This run uses the IHP SG13G2 PDK with a modified .lib file. The gates' delay, capacitance and power values were changed, so the results differ from those of the original IHP SG13G2. The other PDK files (.lef, .gds, wire RC) are unchanged.

`config.mk`:
```
export PLATFORM = ihp-sg13g2
export DESIGN_NAME = y_rr_mux_reg
export DESIGN_NICKNAME = d
export VERILOG_FILES = /design/src/rtl/y_rr_mux_reg.sv
export SDC_FILE = /design/constraint.sdc
export NUM_CORES = 1
export LEC_CHECK = 0
export BUFFER_PORTS_ARGS = -buffer_cell sg13g2_buf_2
export CELL_PAD_IN_SITES_DETAIL_PLACEMENT = 0
export CELL_PAD_IN_SITES_GLOBAL_PLACEMENT = 2
export CORE_AREA = 18 18 81 84
export CTS_CLUSTER_SIZE = 7
export DETAILED_ROUTE_END_ITERATION = 16
export DIE_AREA = 0 0 99 102
export LIB_FILES = /design/modified/sg13g2_stdcell_typ_1p20V_25C.lib
export MAX_ROUTING_LAYER = Metal4
export PLACE_DENSITY_LB_ADDON = 0.1
export SYNTH_ARGS = -nofsm -noshare
export SYNTH_HDL_FRONTEND = slang
export SYNTH_SLANG_ARGS = --single-unit
```
`constraint.sdc`:
```
create_clock -name clk -period 2.5 [get_ports clk]
set_clock_uncertainty 0.2 [all_clocks]
set_input_delay 0.25 -clock clk [delete_from_list [all_inputs] [get_ports clk]]
set_output_delay 0.25 -clock clk [all_outputs]
set_load 0.05 [all_outputs]
```
`src/rtl/y_rr_mux_reg.sv`:
```
// y_rr_mux_reg: NCH-channel registered mux with valid/ready handshake and
// fixed-priority (MODE 0) or round-robin (MODE 1) arbitration.
module y_rr_mux_reg #(
    parameter int SIZE = 2,
    parameter int NCH  = 4,
    parameter int MODE = 1,
    parameter int CW   = $clog2(NCH)
) (
    input  logic                clk,
    input  logic                reset,
    input  logic [NCH-1:0]      in_valid,
    input  logic [NCH*SIZE-1:0] in_data,
    output logic [NCH-1:0]      in_ready,
    output logic                out_valid,
    output logic [SIZE-1:0]     out_data,
    output logic [CW-1:0]       out_ch,
    input  logic                out_ready
);
    logic [CW-1:0]   ptr;
    logic [CW-1:0]   gidx;
    logic [SIZE-1:0] gdata;
    logic            found;
    logic            load;

    // First pass covers ptr..NCH-1, second pass wraps around from 0.
    always_comb begin
        found = 1'b0;
        gidx  = '0;
        gdata = '0;
        for (int i = 0; i < NCH; i++)
            if (!found && in_valid[i] && (MODE == 0 || i >= int'(ptr))) begin
                found = 1'b1;
                gidx  = CW'(i);
                gdata = in_data[i*SIZE +: SIZE];
            end
        for (int i = 0; i < NCH; i++)
            if (!found && in_valid[i]) begin
                found = 1'b1;
                gidx  = CW'(i);
                gdata = in_data[i*SIZE +: SIZE];
            end
    end

    assign load     = ~out_valid | out_ready;
    assign in_ready = (found & load & ~reset) ? (NCH'(1) << gidx) : '0;

    always_ff @(posedge clk or posedge reset)
        if (reset) begin
            out_valid <= 1'b0;
            out_data  <= '0;
            out_ch    <= '0;
            ptr       <= '0;
        end else if (load) begin
            out_valid <= found;
            if (found) begin
                out_data <= gdata;
                out_ch   <= gidx;
                ptr      <= (gidx == CW'(NCH-1)) ? '0 : gidx + 1'b1;
            end
        end
endmodule

```
`ihp-sg13g2_excerpts/config.mk`:
```
# Some lines of ihp-sg13g2/config.mk
# A value set with ?= is a default, which the design's own settings replace.
export DONT_USE_CELLS += \
sg13g2_lgcp_1 \
sg13g2_sighold \
sg13g2_slgcp_1 \
sg13g2_dfrbp_2
export MIN_ROUTING_LAYER    ?= Metal2
export MAX_ROUTING_LAYER    ?= Metal5
```
`ihp-sg13g2_excerpts/tech.lef`:
```
# Some lines of ihp-sg13g2/lef/sg13g2_tech.lef
LAYER Metal2
  TYPE ROUTING ;
  DIRECTION VERTICAL ;
  PITCH 0.48 ;
  WIDTH 0.20 ;
END Metal2
LAYER Metal3
  TYPE ROUTING ;
  DIRECTION HORIZONTAL ;
  PITCH 0.42 ;
  WIDTH 0.20 ;
END Metal3
LAYER Metal4
  TYPE ROUTING ;
  DIRECTION VERTICAL ;
  PITCH 0.48 ;
  WIDTH 0.20 ;
END Metal4
LAYER Metal5
  TYPE ROUTING ;
  DIRECTION HORIZONTAL ;
  PITCH 0.42 ;
  WIDTH 0.20 ;
END Metal5
# Some lines of ihp-sg13g2/lef/sg13g2_stdcell.lef
SITE CoreSite
  CLASS CORE ;
  SIZE 0.48 BY 3.78 ;
END CoreSite
```
`ihp-sg13g2_excerpts/setRC.tcl`:
```
# Some lines of ihp-sg13g2/setRC.tcl
# Resistance in kohm and capacitance in pF, per um of wire. Final timing uses extracted values instead.
set_layer_rc -layer Metal2 -resistance 2.53519E-03 -capacitance 1.69121E-04
set_layer_rc -layer Metal3 -resistance 1.54329E-03 -capacitance 1.82832E-04
set_layer_rc -layer Metal4 -resistance 6.31424E-04 -capacitance 1.66454E-04
set_layer_rc -layer Metal5 -resistance 6.84051E-04 -capacitance 8.57431E-05
set_wire_rc -signal -resistance 2.07259E-03 -capacitance 1.73072E-04
set_wire_rc -clock -resistance 2.48603E-03 -capacitance 1.44812E-04
```
`ihp-sg13g2_excerpts/modified/cells.lib`:
```
/* modified .lib: these are not the original PDK's values */
/* Excerpt of the modified library that the flow read. It holds, for a selection of cell families,
   the type with the most instances after synthesis (run 1). It also covers part of the worst setup
   path after layout (run 1). Delay tables are given for some arcs of that path, cut to the rows and
   columns near its slews and loads. The other tables are samples, cut to their first index points.
   Everything else is left out. */
/* /design/modified/sg13g2_stdcell_typ_1p20V_25C.lib (modified) */
library (sg13g2_stdcell_typ_1p20V_25C) {
  delay_model : table_lookup;
  capacitive_load_unit (1,pf);
  leakage_power_unit : "1pW";
  time_unit : "1ns";
  voltage_unit : "1V";
  nom_voltage : 1.2;
  power_lut_template (POWER_7x7ds1) {
    variable_1 : input_transition_time;
    variable_2 : total_output_net_capacitance;
  }
  lu_table_template (TIMING_DELAY_7x7ds1) {
    variable_1 : input_net_transition;
    variable_2 : total_output_net_capacitance;
  }
  power_lut_template (passive_POWER_7x1ds1) {
    variable_1 : input_transition_time;
  }
  cell (sg13g2_a221oi_1) {
    area : 14.5152;
    cell_leakage_power : 83.6637;
    pin (Y) {
      direction : "output";
      function : "!((A1*A2)+(B1*B2)+C1)";
      timing () {
        related_pin : "A1";
        timing_sense : negative_unate;
        timing_type : combinational;
        cell_rise (TIMING_DELAY_7x7ds1) {
          index_1 ("0.0186, 0.0966, 0.174");
          index_2 ("0.001, 0.0234, 0.039");
          values ( \
            "0.0672777, 0.193631, 0.2803", \
            "0.0851363, 0.212814, 0.299699", \
            "0.0975309, 0.227274, 0.314344" \
          );
        }
      }
      internal_power () {
        related_pin : "C1";
        rise_power (POWER_7x7ds1) {
          index_1 ("0.0186, 0.0966, 0.174");
          index_2 ("0.001, 0.0234");
          values ( \
            "0.00352849, 0.00382433", \
            "0.00339283, 0.00359806", \
            "0.00352026, 0.00360275" \
          );
        }
      }
    }
    pin (A1) {
      direction : "input";
      capacitance : 0.00255123;
    }
    pin (A2) {
      direction : "input";
      capacitance : 0.00258212;
    }
    pin (B1) {
      direction : "input";
      capacitance : 0.0025151;
    }
    pin (B2) {
      direction : "input";
      capacitance : 0.00259771;
    }
    pin (C1) {
      direction : "input";
      capacitance : 0.00245607;
    }
  }
  cell (sg13g2_and3_1) {
    area : 12.7008;
    cell_leakage_power : 79.1975;
    pin (X) {
      direction : "output";
      function : "(A*B*C)";
      timing () {
        related_pin : "A";
        timing_sense : positive_unate;
        timing_type : combinational;
        cell_rise (TIMING_DELAY_7x7ds1) {
          index_1 ("0.0186, 0.0966");
          index_2 ("0.001, 0.0234");
          values ( \
            "0.0638293, 0.117511", \
            "0.086407, 0.140451" \
          );
        }
      }
    }
    pin (A) {
      direction : "input";
      capacitance : 0.00230751;
    }
    pin (B) {
      direction : "input";
      capacitance : 0.00228811;
    }
    pin (C) {
      direction : "input";
      capacitance : 0.00229546;
    }
  }
  cell (sg13g2_buf_2) {
    area : 9.072;
    cell_leakage_power : 94.4034;
    pin (X) {
      direction : "output";
      function : "A";
      timing () {
        related_pin : "A";
        timing_sense : positive_unate;
        timing_type : combinational;
        cell_rise (TIMING_DELAY_7x7ds1) {
          index_1 ("0.0186, 0.0966, 0.174, 0.3294");
          index_2 ("0.001, 0.0468, 0.078");
          values ( \
            "0.0465367, 0.104748, 0.141073", \
            "0.077612, 0.13672, 0.173005", \
            "0.0977184, 0.158056, 0.194397", \
            "0.126817, 0.190665, 0.226414" \
          );
        }
      }
    }
    pin (A) {
      direction : "input";
      capacitance : 0.00324788;
    }
  }
  cell (sg13g2_dfrbpq_1) {
    area : 48.9888;
    cell_leakage_power : 270.573;
    pin (Q) {
      direction : "output";
      function : "IQ";
      timing () {
        related_pin : "CLK";
        timing_sense : non_unate;
        timing_type : rising_edge;
        cell_rise (TIMING_DELAY_7x7ds1) {
          index_1 ("0.0186, 0.0966");
          index_2 ("0.001, 0.0234");
          values ( \
            "0.0875347, 0.124071", \
            "0.108574, 0.145433" \
          );
        }
      }
    }
    pin (CLK) {
      direction : "input";
      capacitance : 0.00332362;
      internal_power () {
        rise_power (passive_POWER_7x1ds1) {
          index_1 ("0.0186, 0.0966");
          values ( \
            "0.0178958, 0.01727" \
          );
        }
      }
    }
    pin (D) {
      direction : "input";
      capacitance : 0.00170354;
    }
    pin (RESET_B) {
      direction : "input";
      capacitance : 0.00610399;
    }
    ff (IQ,IQN) {
      clear : "RESET_B'";
      clocked_on : "CLK";
      next_state : "D";
    }
  }
  cell (sg13g2_inv_1) {
    area : 5.4432;
    cell_leakage_power : 63.6332;
    pin (Y) {
      direction : "output";
      function : "!(A)";
      timing () {
        related_pin : "A";
        timing_sense : negative_unate;
        timing_type : combinational;
        cell_rise (TIMING_DELAY_7x7ds1) {
          index_1 ("0.0186, 0.0966");
          index_2 ("0.039, 0.0648");
          values ( \
            "0.135825, 0.211486", \
            "0.182683, 0.258588" \
          );
        }
      }
    }
    pin (A) {
      direction : "input";
      capacitance : 0.00352696;
    }
  }
  cell (sg13g2_mux2_1) {
    area : 18.144;
    cell_leakage_power : 206.925;
    pin (X) {
      direction : "output";
      function : "(!S*A0)+(S*A1)";
      timing () {
        related_pin : "A0";
        timing_sense : positive_unate;
        timing_type : combinational;
        cell_rise (TIMING_DELAY_7x7ds1) {
          index_1 ("0.0186, 0.0966, 0.174");
          index_2 ("0.001, 0.0234");
          values ( \
            "0.0785401, 0.148746", \
            "0.113845, 0.184382", \
            "0.13787, 0.209294" \
          );
        }
      }
    }
    pin (A0) {
      direction : "input";
      capacitance : 0.00291958;
    }
    pin (A1) {
      direction : "input";
      capacitance : 0.00302884;
    }
    pin (S) {
      direction : "input";
      capacitance : 0.00530283;
    }
  }
  cell (sg13g2_nand2b_1) {
    area : 9.072;
    cell_leakage_power : 97.7497;
    pin (Y) {
      direction : "output";
      function : "!(!A_N*B)";
    }
    pin (A_N) {
      direction : "input";
      capacitance : 0.00266819;
    }
    pin (B) {
      direction : "input";
      capacitance : 0.00360019;
    }
  }
  cell (sg13g2_nand3_1) {
    area : 9.072;
    pin (Y) {
      direction : "output";
      function : "!(A*B*C)";
      timing () {
        related_pin : "A";
        timing_sense : negative_unate;
        timing_type : combinational;
        cell_fall (TIMING_DELAY_7x7ds1) {
          index_1 ("0.174, 0.3294");
          index_2 ("0.001, 0.0234");
          values ( \
            "0.0830642, 0.244759", \
            "0.104902, 0.301871" \
          );
        }
      }
    }
    pin (A) {
      direction : "input";
      capacitance : 0.00342693;
    }
    pin (B) {
      direction : "input";
      capacitance : 0.00358129;
    }
    pin (C) {
      direction : "input";
      capacitance : 0.00354521;
    }
  }
  cell (sg13g2_nor2_1) {
    area : 7.2576;
    cell_leakage_power : 67.9973;
    pin (Y) {
      direction : "output";
      function : "!(A+B)";
      internal_power () {
        related_pin : "B";
        rise_power (POWER_7x7ds1) {
          index_1 ("0.0186, 0.0966");
          index_2 ("0.001, 0.0234");
          values ( \
            "0.00337084, 0.00400132", \
            "0.00324495, 0.00361909" \
          );
        }
      }
    }
    pin (A) {
      direction : "input";
      capacitance : 0.00316231;
    }
    pin (B) {
      direction : "input";
      capacitance : 0.00303582;
    }
  }
  cell (sg13g2_nor3_1) {
    area : 9.072;
    pin (Y) {
      direction : "output";
      function : "!(A+B+C)";
      timing () {
        related_pin : "B";
        timing_sense : negative_unate;
        timing_type : combinational;
        cell_rise (TIMING_DELAY_7x7ds1) {
          index_1 ("0.174, 0.3294");
          index_2 ("0.001, 0.0234, 0.039");
          values ( \
            "0.0989322, 0.286117, 0.406864", \
            "0.117428, 0.330199, 0.453913" \
          );
        }
      }
    }
    pin (A) {
      direction : "input";
      capacitance : 0.00313142;
    }
    pin (B) {
      direction : "input";
      capacitance : 0.00314315;
    }
    pin (C) {
      direction : "input";
      capacitance : 0.00301471;
    }
  }
  cell (sg13g2_o21ai_1) {
    area : 9.072;
    cell_leakage_power : 106.378;
    pin (Y) {
      direction : "output";
      function : "!((A1+A2)*B1)";
      timing () {
        related_pin : "A1";
        timing_sense : negative_unate;
        timing_type : combinational;
        cell_rise (TIMING_DELAY_7x7ds1) {
          index_1 ("0.0186, 0.0966, 0.174");
          index_2 ("0.001, 0.0234");
          values ( \
            "0.0407733, 0.136412", \
            "0.0581625, 0.15618", \
            "0.0694692, 0.173097" \
          );
        }
      }
    }
    pin (A1) {
      direction : "input";
      capacitance : 0.00306811;
    }
    pin (A2) {
      direction : "input";
      capacitance : 0.00303995;
    }
    pin (B1) {
      direction : "input";
      capacitance : 0.00292076;
    }
  }
  cell (sg13g2_or2_1) {
    area : 9.072;
    cell_leakage_power : 80.4265;
    pin (X) {
      direction : "output";
      function : "(A+B)";
      timing () {
        related_pin : "A";
        timing_sense : positive_unate;
        timing_type : combinational;
        cell_rise (TIMING_DELAY_7x7ds1) {
          index_1 ("0.0186, 0.0966");
          index_2 ("0.001, 0.0234");
          values ( \
            "0.0501664, 0.108883", \
            "0.0832421, 0.142425" \
          );
        }
      }
    }
    pin (A) {
      direction : "input";
      capacitance : 0.0021725;
    }
    pin (B) {
      direction : "input";
      capacitance : 0.00202147;
    }
  }
}
```
The following results are with the modified .lib, not the original.
* Word level (Yosys, flattened, before mapping)
Cells that the tools add are included.
** Word-level totals
- Register bits after elaboration :: 7
- Output and inout bits :: 9
- Logic and storage cells :: 58
** Operators by class
- Mux-type cells :: 25
- $add $sub $neg :: 1
- Reductions and logical operators :: 18
- Bitwise gates (word level) :: 5
- Equality and inequality tests :: 1
- Shift-type cells :: 1
- $lt $le $gt $ge :: 3
** Operator list (count)
- $mux W2 :: 15
- $logic_and A1 B1 Y1 :: 10
- $mux W1 :: 9
- $logic_not A1 Y1 :: 7
- $ge A1 B2 Y1 const A :: 2
- $mux W4 :: 1
- $shl A1 B2 Y4 const A :: 1
- $add A2 B1 Y2 const B :: 1
- $and A1 B1 Y1 :: 2
- $eq A2 B2 Y1 const B :: 1
- $ge A2 B2 Y1 const A :: 1
- $not A1 Y1 :: 2
- $reduce_and A2 Y1 :: 1
- $or A1 B1 Y1 :: 1

* Depth between registers and ports, before layout
Gate-level depths: netlist (run 1).
- Depth after elaboration :: 29
- Depth in mapped cells :: 6
- Gate-level depth less buffers :: 5

* Worst setup path after synthesis (run 1)
OpenSTA, ideal clock, no wires.
- Kind :: in2out
- Start point :: in reset
- End point :: out in_ready[0]
- Required time :: 2050 ps
- Data arrival time :: 1049 ps
- Cell stages on the path :: 3
- Buffers on the path :: 0
- Setup slack :: 1001 ps
- Path through :: inv_1 -> nand3_1 -> nor3_1
** Between the ends
- Cells in the longest elaborated chain, start to end :: 3
** RTL lines
- start: declaration :: line 10 : input logic reset,
- $not A1 Y1 :: line 45 : assign in_ready = (found & load & ~reset) ? (NCH'(1) << gidx) : '0;
- $and A1 B1 Y1 :: line 45
- $mux W4 :: line 45
- end: declaration :: line 13 : output logic [NCH-1:0] in_ready,
Every way passes these cells.

* Worst setup path in the final report (run 1)
Ends and elaborated chain as after synthesis.

* Cells and area after synthesis (run 1), for the excerpt's cell types
** Cells by type
- dfrbpq_1 :: count 7, area of all instances 342.9 um^2
- nor2_1 :: count 6, area of all instances 43.5 um^2
- inv_1 :: count 5, area of all instances 27.2 um^2
- a221oi_1 :: count 4, area of all instances 58.1 um^2
- nand2b_1 :: count 4, area of all instances 36.3 um^2
- nand3_1 :: count 4, area of all instances 36.3 um^2
- o21ai_1 :: count 3, area of all instances 27.2 um^2
- and3_1 :: count 2, area of all instances 25.4 um^2
- nor3_1 :: count 2, area of all instances 18.1 um^2
- or2_1 :: count 2, area of all instances 18.1 um^2
- mux2_1 :: count 1, area of all instances 18.1 um^2
- buf_2 :: count 1, area of all instances 9.1 um^2
- types not in the excerpt (7) :: count 18, area of all instances 175.8 um^2
- total :: count 59, area of all instances 836.3 um^2

* Slew, load and delay along the final worst setup path (run 1)
Extracted parasitics: loads include the wires, and delays are computed at the effective capacitance, not at the whole load.
** Launch
- Kind :: in2out
- Arrival at the input port :: 0.2500 ns
** Arcs
- buf_2 :: pins A to X, transitions fall to fall, wire delay to the input 0.0000 ns, input slew 0.0001 ns, load capacitance 0.0041 pF, cell delay 0.0469 ns
- inv_1 :: pins A to Y, transitions fall to rise, wire delay to the input 0.0000 ns, input slew 0.0161 ns, load capacitance 0.0574 pF, cell delay 0.1876 ns
- nand3_1 :: pins A to Y, transitions rise to fall, wire delay to the input 0.0010 ns, input slew 0.2489 ns, load capacitance 0.0153 pF, cell delay 0.2074 ns
- nor3_1 :: pins B to Y, transitions fall to rise, wire delay to the input 0.0002 ns, input slew 0.1743 ns, load capacitance 0.0047 pF, cell delay 0.1300 ns
- buf_2 :: pins A to X, transitions rise to rise, wire delay to the input 0.0000 ns, input slew 0.0980 ns, load capacitance 0.0536 pF, cell delay 0.1444 ns
** At the end point
- Data arrival time :: 0.9685 ns
- Required time :: 2.0500 ns
- Setup slack :: 1.0815 ns

The following results are with the modified .lib, not the original.
==> results.yml, run 1 <==
cts:
  cts.clk_slew.worst_paths_ns: 0.04
  postCtsSetupRepairBufs: 0
  cts_resized: 0
  numCtsBuffers: 3
  worstSkewPairLatency_ns: 0.13
  clock-root-buffer: "buf_2"
  clockBufferDepth: 2
  cts_max_level: 1
  holdBufCountCts: 4
  cts_sinks: 7
  cts_tree: "done"
critical_path:
  cp.required_ns: 2.05
  timing.rr.start: "ptr[1]"
  critPathSlowestCell: "nand3_1"
  critPathLaunchType: "input port"
  r2r-end: "out_ch[0]"
  ff2ff_path_depth: 6
  r2r_setup_slack_ns: 1.53
  crit_cells: 5
  critPathArrivalTime_ns: 0.97
  critPathCaptureType: "output pin"
  crit_fanout: 8
  path_class: "input port to output pin"
  critPathMaxStageDelay_ns: 0.21
  crit_chain: "buf_2, inv_1, nand3_1, nor3_1, buf_2"
  crit_family: "buffers and inverters"
  cp_num_buf_inv: 3
  crit_top_cell: "buf_2"
finish:
  syn2layout_area_growth_pct: 37.31
  design_area_um2: 1149
  drive_gt1_share_pct: 30.77
  antenna_cells: 0
  finalNonFillerCells: 91
  finalNetCount: 107
die:
  chipHeight_um: 102
  start_util_pct: 20.86
  die_w_um: 99
  ios: 24
  core_um2: 4010
  nWellTaps: 0
  die_area_um2: 10100
  rows: 17
power_and_ir_drop:
  swShare_pct: 22.66
  internal-power_uw: 390.7
  ir_drop_v: 0.001158
  p_leak_nw: 157.9
  p_sw_uw: 114.5
  p_seq_share_pct: 58.6
  pwr-share-clk_pct: 11.8
  p_comb_share_pct: 29.6
  power_density_nw_per_um2: 440.0
job:
  drv_cap: 0
synth:
  synth_area_um2: 836.4
  synthCells: 59
  yosys_warnings: 1
  synth-seq-cells: 7
  ys_types: 19
  synth_seq_area_share_pct: 41.01
  avgSynthCellArea_um2: 14.18
  syn_nets: 74
sta:
  final_hold_viol_count: 0
  layout_min_cycle_time_ns: 1.419
  grt_setup_unrepaired: "no"
  slew_viol_final: 0
  drv_fanout: 0
  setup_slack_ns: 1.081
  slew_headroom_pct: 90.07
  setup_viol: 0
  fmax_ghz: 0.7050
  final.setup.tns_ns: 0
  period_share_pct: 56.74
  worst_pin_slew_ns: 0.2489
route:
  num_vias: 503
  drt_iter0_markers: 33
  final_antenna_net_count: 0
  wl_um: 2224
  wl_per_cell_um: 24.44
  dr.pass1.iters: 2
  viasPerCell: 5.527
  drc: 0
min_path:
  hold_end: "ptr[0]"
  holdPathStages: 2
  worstHoldStart: "ptr[0]"
  hold_path.class: "flip-flop to flip-flop"
placement:
  port_buffers: 23
  hpwl_um: 1821
  postPlaceCellArea_um2: 1051
  pre_cts_ws_ns: 1.059
  dp_cells: 83
  gp_congestion: 0.5781
global_routing:
  overflow: 0
  antenna_found_initial: 0
  grt_pass1_vias: 579
  grt.total_usage_pct: 4.507
  grt_pass1_wl_um: 3463
  grt_max_degree: 9
outcome:
  status: "finished clean"
## area by class of cell
type / count / area (um2)
multi-input cells: 46 / 457.2
flip-flops and latches: 7 / 342.9
clock buffers: 3 / 27.22
clock inverters: 1 / 5.443
fillers: 297 / 2861
repair buffers: 29 / 288.5
inverters: 5 / 27.22
## cell usage in the layout (no fill, tap or decap), drive strengths merged
master / n
nand3: 4
a22oi: 4
and3: 2
nor2: 7
or2: 2
nor3: 2
a21oi: 3
nand2: 4
inv: 6
nand2b: 4
o21ai: 3
a21o: 2
nor2b: 4
buf: 28
dfrbpq: 7
mux2: 1
dlygate4sd3: 4
a221oi: 4
## routing by layer
metal | GRT usage, % | up-vias | routed length, um
Metal4 | 0 | 0 | 21
Metal3 | 5.054 | 4 | 957
Metal2 | 8.322 | 220 | 1245
Metal5 | - | - | 0
Metal1 | - | 279 | -
## cell families (layout without fill, tap and decap cells)
group	Yosys count	count (layout)	share of synthesized area, %
compound gates	16	16	21.68
buf+inv	6	38	4.339
flops	7	7	41.01
mux	1	1	2.170
simple gates	29	29	30.81
## registers in the layout (all words and copies together), names as in the netlist
register,cells
out_data,2
out_ch,2
out_valid,1
ptr,2
## worst min-delay path: stages (launching register included)
cell and delay, ns:
dfrbpq_1 0.13, nand2_1 0.04, o21ai_1 0.02
## how the worst max path moves through the flow
stage / start / end / slack [ns]
after CTS: reset / in_ready[0] / 1.06
after detailed placement: reset / in_ready[0] / 1.06
after global placement: reset / in_ready[0] / 1.09
after floorplan: reset / in_ready[0] / 1.00
after global routing: reset / in_ready[0] / 0.99
final: reset / in_ready[0] / 1.08
## power by group through the flow
stage                     Sequential, mW  Combinational (mW)  Clock, mW
after floorplan                    0.324              0.0601          0
after global placement             0.299               0.131          0
after detailed placement           0.299               0.130          0
after CTS                          0.296               0.151     0.0607
after global routing               0.298               0.162     0.0676
final                              0.296               0.150     0.0595
## cells in the mapped netlist
| master | number | area [um2] |
|---|---|---|
| nand2b_1 | 4 | 36.29 |
| nand2_2 | 1 | 10.89 |
| nor2b_1 | 4 | 36.29 |
| and3_1 | 2 | 25.40 |
| a221oi_1 | 4 | 58.06 |
| dfrbpq_1 | 7 | 342.9 |
| mux2_1 | 1 | 18.14 |
| or2_1 | 2 | 18.14 |
| o21ai_1 | 3 | 27.22 |
| a22oi_1 | 4 | 43.39 |
| a21oi_1 | 3 | 27.22 |
| nor2_1 | 6 | 43.55 |
| buf_2 | 1 | 9.072 |
| nor3_1 | 2 | 18.14 |
| nand3_1 | 4 | 36.29 |
| nor2_2 | 1 | 10.89 |
| inv_1 | 5 | 27.22 |
| nand2_1 | 3 | 21.77 |
| a21o_1 | 2 | 25.40 |
## per-stage QoR
step	total power [mW]	utilization [%]	hold slack, ns
after floorplan	0.3842	-	-0.02208
after global placement	0.4309	26.20	-0.02634
after detailed placement	0.4290	26.20	-0.02780
after CTS	0.5079	28.64	0.01023
after global routing	0.5279	28.64	0.03284
final	0.5053	28.64	0.01343
Power figures use the tool's default switching activity.
==> run 2, diff against run 1 <==
==> constraint.sdc (replaced) <==
create_clock -name clk -period 1.5 [get_ports clk]
set_clock_uncertainty 0.2 [all_clocks]
set_input_delay 0.15 -clock clk [delete_from_list [all_inputs] [get_ports clk]]
set_output_delay 0.15 -clock clk [all_outputs]
set_load 0.05 [all_outputs]
The following results are with the modified .lib, not the original.
==> run 2 against run 1 <==
- combinational power up 79%
- sequential power up 67%
- routed wire length up 5.9%
- highest routed layer unchanged
- sequential share of layout area down 1.8 points
- design area up 6.5%
- via count up 3.8%
- worst hold slack worse by 0.0057 ns
- global-route usage up 0.20 points
- utilization up 1.9 points
- critical path type is now flip-flop to flip-flop
==> results.yml, run 2 (same netlist as run 1, synthesis figures left out) <==
power_and_ir_drop:
  ir_drop_v: 0.002867
  power_uw: 865.0
  power_density_nw_per_um2: 707.3
  p_leak_nw: 152.7
critical_path:
  crit_chain: "buf_2, nor2b_1, a221oi_1, nor2b_1, a22oi_1, dlygate4sd3_1, a22oi_1, dlygate4sd3_1"
  crit_start: "ptr[1]"
  crit_cells: 8
  cp-endpoint: "out_data[0]"
  critPathMaxStageDelay_ns: 0.32
  timing.rr.start: "ptr[1]"
  path_class: "flip-flop to flip-flop"
  cp_num_buf_inv: 3
  r2r-end: "out_data[0]"
  ff2ff_path_depth: 8
  crit_family: "buffers and inverters"
  r2r_setup_slack_ns: 0.10
  critPathSlowestCell: "dlygate4sd3_1"
  critPathArrivalTime_ns: 1.26
  critPathCaptureType: "flip-flop"
  cp.required_ns: 1.37
  crit_fanout: 8
  critPathLaunchType: "flip-flop"
finish:
  drive_gt1_share_pct: 30.21
  fillers: 296
  antenna_cells: 0
  layout_common_cells: "27 x buf_2, 8 x dlygate4sd3_1, 7 x dfrbpq_1"
  syn2layout_area_growth_pct: 46.20
  top_regs: "out_ch: 2 flops, out_data: 2 flops, ptr: 2 flops"
  finalNetCount: 112
  final_common_cell: "buf_2"
sta:
  fmax_ghz: 0.7164
  slew_headroom_pct: 91.72
  grt_setup_unrepaired: "no"
  layout_min_cycle_time_ns: 1.396
  period_share_pct: 93.06
  final_hold_viol_count: 0
  setup_slack_ns: 0.1041
  worst_pin_slew_ns: 0.2075
  final.setup.tns_ns: 0
  drv_fanout: 0
  setup_viol: 0
  slew_viol_final: 0
route:
  dr.pass1.iters: 4
  drc: 0
  final_antenna_net_count: 0
  num_vias: 522
  viasPerCell: 5.438
  drt_iter0_markers: 51
  wl_per_cell_um: 24.53
  wl_um: 2355
global_routing:
  grt_max_degree: 9
  grt_pass1_vias: 563
  antenna_found_initial: 0
  grt.total_usage_pct: 4.708
  grt_pass1_wl_um: 3636
  overflow: 0
outcome:
  status: "finished clean"
die:
  ios: 24
  core_um2: 4010
  die_area_um2: 10100
  chipHeight_um: 102
  rows: 17
  nWellTaps: 0
  die_w_um: 99
  start_util_pct: 20.86
cts:
  cts_max_level: 1
  cts.clk_slew.worst_paths_ns: 0.04
  cts_tree: "done"
  cts_sinks: 7
  clockBufferDepth: 2
  worstSkewPairLatency_ns: 0.13
  clock-root-buffer: "buf_2"
  numCtsBuffers: 3
min_path:
  hold_path.class: "flip-flop to flip-flop"
  worstHoldStart: "ptr[0]"
placement:
  port_buffers: 23
  gp_congestion: 0.5803
  pre_cts_ws_ns: 0.3305
  hpwl_um: 1920
job:
  drv_cap: 0
## run 2: cell count changes in the layout (fill, tap and decap cells not counted)
cell           previous run  this run
dlygate4sd3_1             4         8
buf_2                    26        27
## run 2: area by class of cell
cell class                 instances  area (um2)  share of cell area [%]
inverter                           5       27.22                   2.226
clock buffer                       3       27.22                   2.226
multi-input combinational         46       457.2                   37.39
clock inverter                     1       5.443                  0.4451
timing repair buffer              34       362.9                   29.67
sequential                         7       342.9                   28.04
## run 2: worst min path at each step
stage	to	slack [ns]	cells after the start
floorplan	ptr[0]	-0.02	2
global placement	ptr[1]	-0.03	1
detailed placement	ptr[1]	-0.03	1
CTS	ptr[0]	0.01	2
global route	out_valid	0.03	3
finish	ptr[0]	0.008	2
## run 2: metal layers
layer	GRT usage (%)	wire length (um)	part of all wire (%)
Metal4	0	8	0.34
Metal3	4.980	1023	43
Metal2	9.074	1323	56
Metal5	-	0	0
## run 2: where the power goes
group	internal [mW]	switching, mW	total, mW
Clock	0.0529	0.0502	0.103
Combinational	0.138	0.131	0.269
Sequential	0.477	0.0157	0.493
Total	0.668	0.197	0.865
## run 2: timing repair
action                     4_1_cts  5_1_grt
setup buffers                    0        0
resized for setup                0        1
hold endpoints to repair         4        0
hold buffers                     8        0
setup endpoints to repair        0        1
## run 2: worst reg2reg max path, delay by kind of cell, from the launching register on
family	cells	stage delay, ns
buffers and inverters	3	0.71
flip-flops	1	0.11
AO/OA/AOI/OAI	3	0.15
AND/OR/NAND/NOR	2	0.17
## run 2: through the flow
stage	util, %	cells	hold WS, ns	area [um2]
floorplan	-	59	-0.02208	836.4
detailed placement	26.38	84	-0.02801	1058
global route	30.50	96	0.03007	1223
global placement	26.38	84	-0.03002	1058
finish	30.50	96	0.007783	1223
CTS	30.45	96	0.01268	1221
==> run 3, diff against run 2 <==
--- a/config.mk
+++ b/config.mk
@@ -9,6 +9,7 @@
 export CELL_PAD_IN_SITES_DETAIL_PLACEMENT = 0
 export CELL_PAD_IN_SITES_GLOBAL_PLACEMENT = 2
 export CORE_AREA = 18 18 81 84
+export CTS_BUF_LIST = sg13g2_buf_16
 export CTS_CLUSTER_SIZE = 7
 export DETAILED_ROUTE_END_ITERATION = 16
 export DIE_AREA = 0 0 99 102
The following results are with the modified .lib, not the original.
==> run 3 against run 2 <==
- first-iteration DRC count down 25%
- design area increased by 7.4%
- non-clock buffer count decreased by 1
- count of clock-buffer cells in the layout did not move
- clock power grew to 4.4 times the previous value
- critical path type unchanged
- routed wire length shrank 1.7%
- utilization grew 2.3 points
- sequential share of layout area shrank 1.9 points
==> results.yml, run 3 (same netlist as run 1, synthesis figures left out) <==
critical_path:
  r2r_setup_slack_ns: 0.08
  cp.required_ns: 1.33
  critPathLaunchType: "flip-flop"
  critPathCaptureType: "flip-flop"
  critPathSlowestCell: "dlygate4sd3_1"
  critPathMaxStageDelay_ns: 0.31
  crit_fanout: 8
  crit_start: "ptr[1]"
  r2r-end: "out_data[1]"
  ff2ff_path_depth: 8
  path_class: "flip-flop to flip-flop"
  timing.rr.start: "ptr[1]"
  critPathArrivalTime_ns: 1.26
  crit_chain: "buf_1, nor2b_1, a221oi_1, nor2b_1, a22oi_1, dlygate4sd3_1, a22oi_1, dlygate4sd3_1"
cts:
  cts_sinks: 7
  clock-root-buffer: "buf_16"
  cts_tree: "done"
  cts.clk_slew.worst_paths_ns: 0.02
  cts_max_level: 1
  postCtsSetupRepairBufs: 0
  worstSkewPairLatency_ns: 0.10
  clockBufferDepth: 2
  numCtsBuffers: 3
placement:
  pre_cts_ws_ns: 0.3305
  port_buffers: 23
  gp_congestion: 0.5803
  hpwl_um: 1920
  dp_cells: 84
route:
  num_vias: 535
  wl_per_cell_um: 24.37
  dr_wl_metal3_um: 1037
  final_antenna_net_count: 0
  drc: 0
  viasPerCell: 5.632
  drt_iter0_markers: 38
  dr.pass1.iters: 4
  drt-metal2-wl_um: 1261
  wl_metal4_um: 15
  wl_um: 2315
finish:
  finalNonFillerCells: 95
  top_regs: "out_ch: 2 flops, out_data: 2 flops, ptr: 2 flops"
  register_area_um2: 342.9
  antenna_cells: 0
  fillers: 289
  multiInputGateArea_um2: 457.2
  final_common_cell: "buf_2"
  drive_gt1_share_pct: 29.47
  syn2layout_area_growth_pct: 57.05
  layout_common_cells: "23 x buf_2, 7 x dlygate4sd3_1, 7 x dfrbpq_1"
  finalNetCount: 111
sta:
  period_share_pct: 94.99
  final_hold_viol_count: 0
  setup_slack_ns: 0.07516
  slew_headroom_pct: 92.00
  grt_setup_unrepaired: "no"
  layout_min_cycle_time_ns: 1.425
  final.setup.tns_ns: 0
  drv_fanout: 0
  slew_viol_final: 0
  fmax_ghz: 0.7018
  setup_viol: 0
  worst_pin_slew_ns: 0.2005
die:
  die_area_um2: 10100
  ios: 24
  core_um2: 4010
  chipHeight_um: 102
  nWellTaps: 0
  start_util_pct: 20.86
  die_w_um: 99
  rows: 17
global_routing:
  grt_pass1_wl_um: 3600
  antenna_found_initial: 0
  overflow: 0
  grt.total_usage_pct: 4.651
  grt_max_degree: 9
  grt_pass1_vias: 562
power_and_ir_drop:
  power_density_nw_per_um2: 929.5
  power_mw: 1.221
  p_leak_nw: 149.4
  ir_drop_v: 0.003277
min_path:
  holdPathStages: 2
  worstHoldStart: "ptr[0]"
  hold_path.class: "flip-flop to flip-flop"
  hold_end: "ptr[0]"
job:
  drv_cap: 0
outcome:
  status: "finished clean"
==> run 3: changes by cell type in the layout (fill, tap and decap cells not counted), sizes merged <==
cell	previous run	this run
dlygate4sd3	8	7
==> run 3: through the flow <==
step / utilization (%) / hold slack (ns) / instance area [um2]
floorplan: - / -0.02208 / 836.4
global placement: 26.38 / -0.03002 / 1058
detailed placement: 26.38 / -0.02801 / 1058
CTS: 32.76 / 0.007983 / 1314
global route: 32.76 / 0.03187 / 1314
finish: 32.76 / 0.006464 / 1314
==> run 3: what timing repair did <==
| item | CTS | global route |
|---|---|---|
| endpoints found under the hold margin | 4 | 0 |
| hold buffers | 7 | 0 |
| resized for setup | 0 | 0 |
==> run 3: worst max path at each step <==
stage / endpoint / slack, ns / cells past startpoint
2_1_floorplan: in_ready[0] / 0.20 / 3
3_3_place_gp: in_ready[0] / 0.33 / 7
3_5_place_dp: in_ready[0] / 0.33 / 7
4_1_cts: out_data[1] / 0.08 / 8
5_1_grt: out_data[1] / 0.03 / 8
6_report: out_data[1] / 0.08 / 8
==> run 3: where the power goes <==
| group | internal (mW) | switching (mW) | total, mW |
|---|---|---|---|
| Clock | 0.372 | 0.0857 | 0.458 |
| Combinational | 0.136 | 0.132 | 0.268 |
| Sequential | 0.480 | 0.0155 | 0.496 |
| Total | 0.988 | 0.233 | 1.22 |
==> run 3: cell type report <==
| type | count | share of cell area [%] |
|---|---|---|
| clock inverter | 1 | 0.4144 |
| timing repair buffer | 33 | 26.24 |
| clock buffer | 3 | 10.36 |
| inverter | 5 | 2.072 |
| sequential | 7 | 26.10 |
| multi-input combinational | 46 | 34.81 |
==> run 3: per-layer routing <==
metal | part of all wire, % | GRT usage (%) | vias up
Metal5 | 0 | - | -
Metal4 | 0.65 | 0 | 0
Metal3 | 45 | 5.203 | 6
Metal2 | 54 | 8.604 | 241
Metal1 | - | - | 288
==> run 3: worst max-delay path, delay by kind of cell (launching register included) <==
| kind | cells | cell delay (ns) |
|---|---|---|
| simple gates | 2 | 0.19 |
| compound gates | 3 | 0.14 |
| flops | 1 | 0.10 |
| buf+inv | 3 | 0.73 |
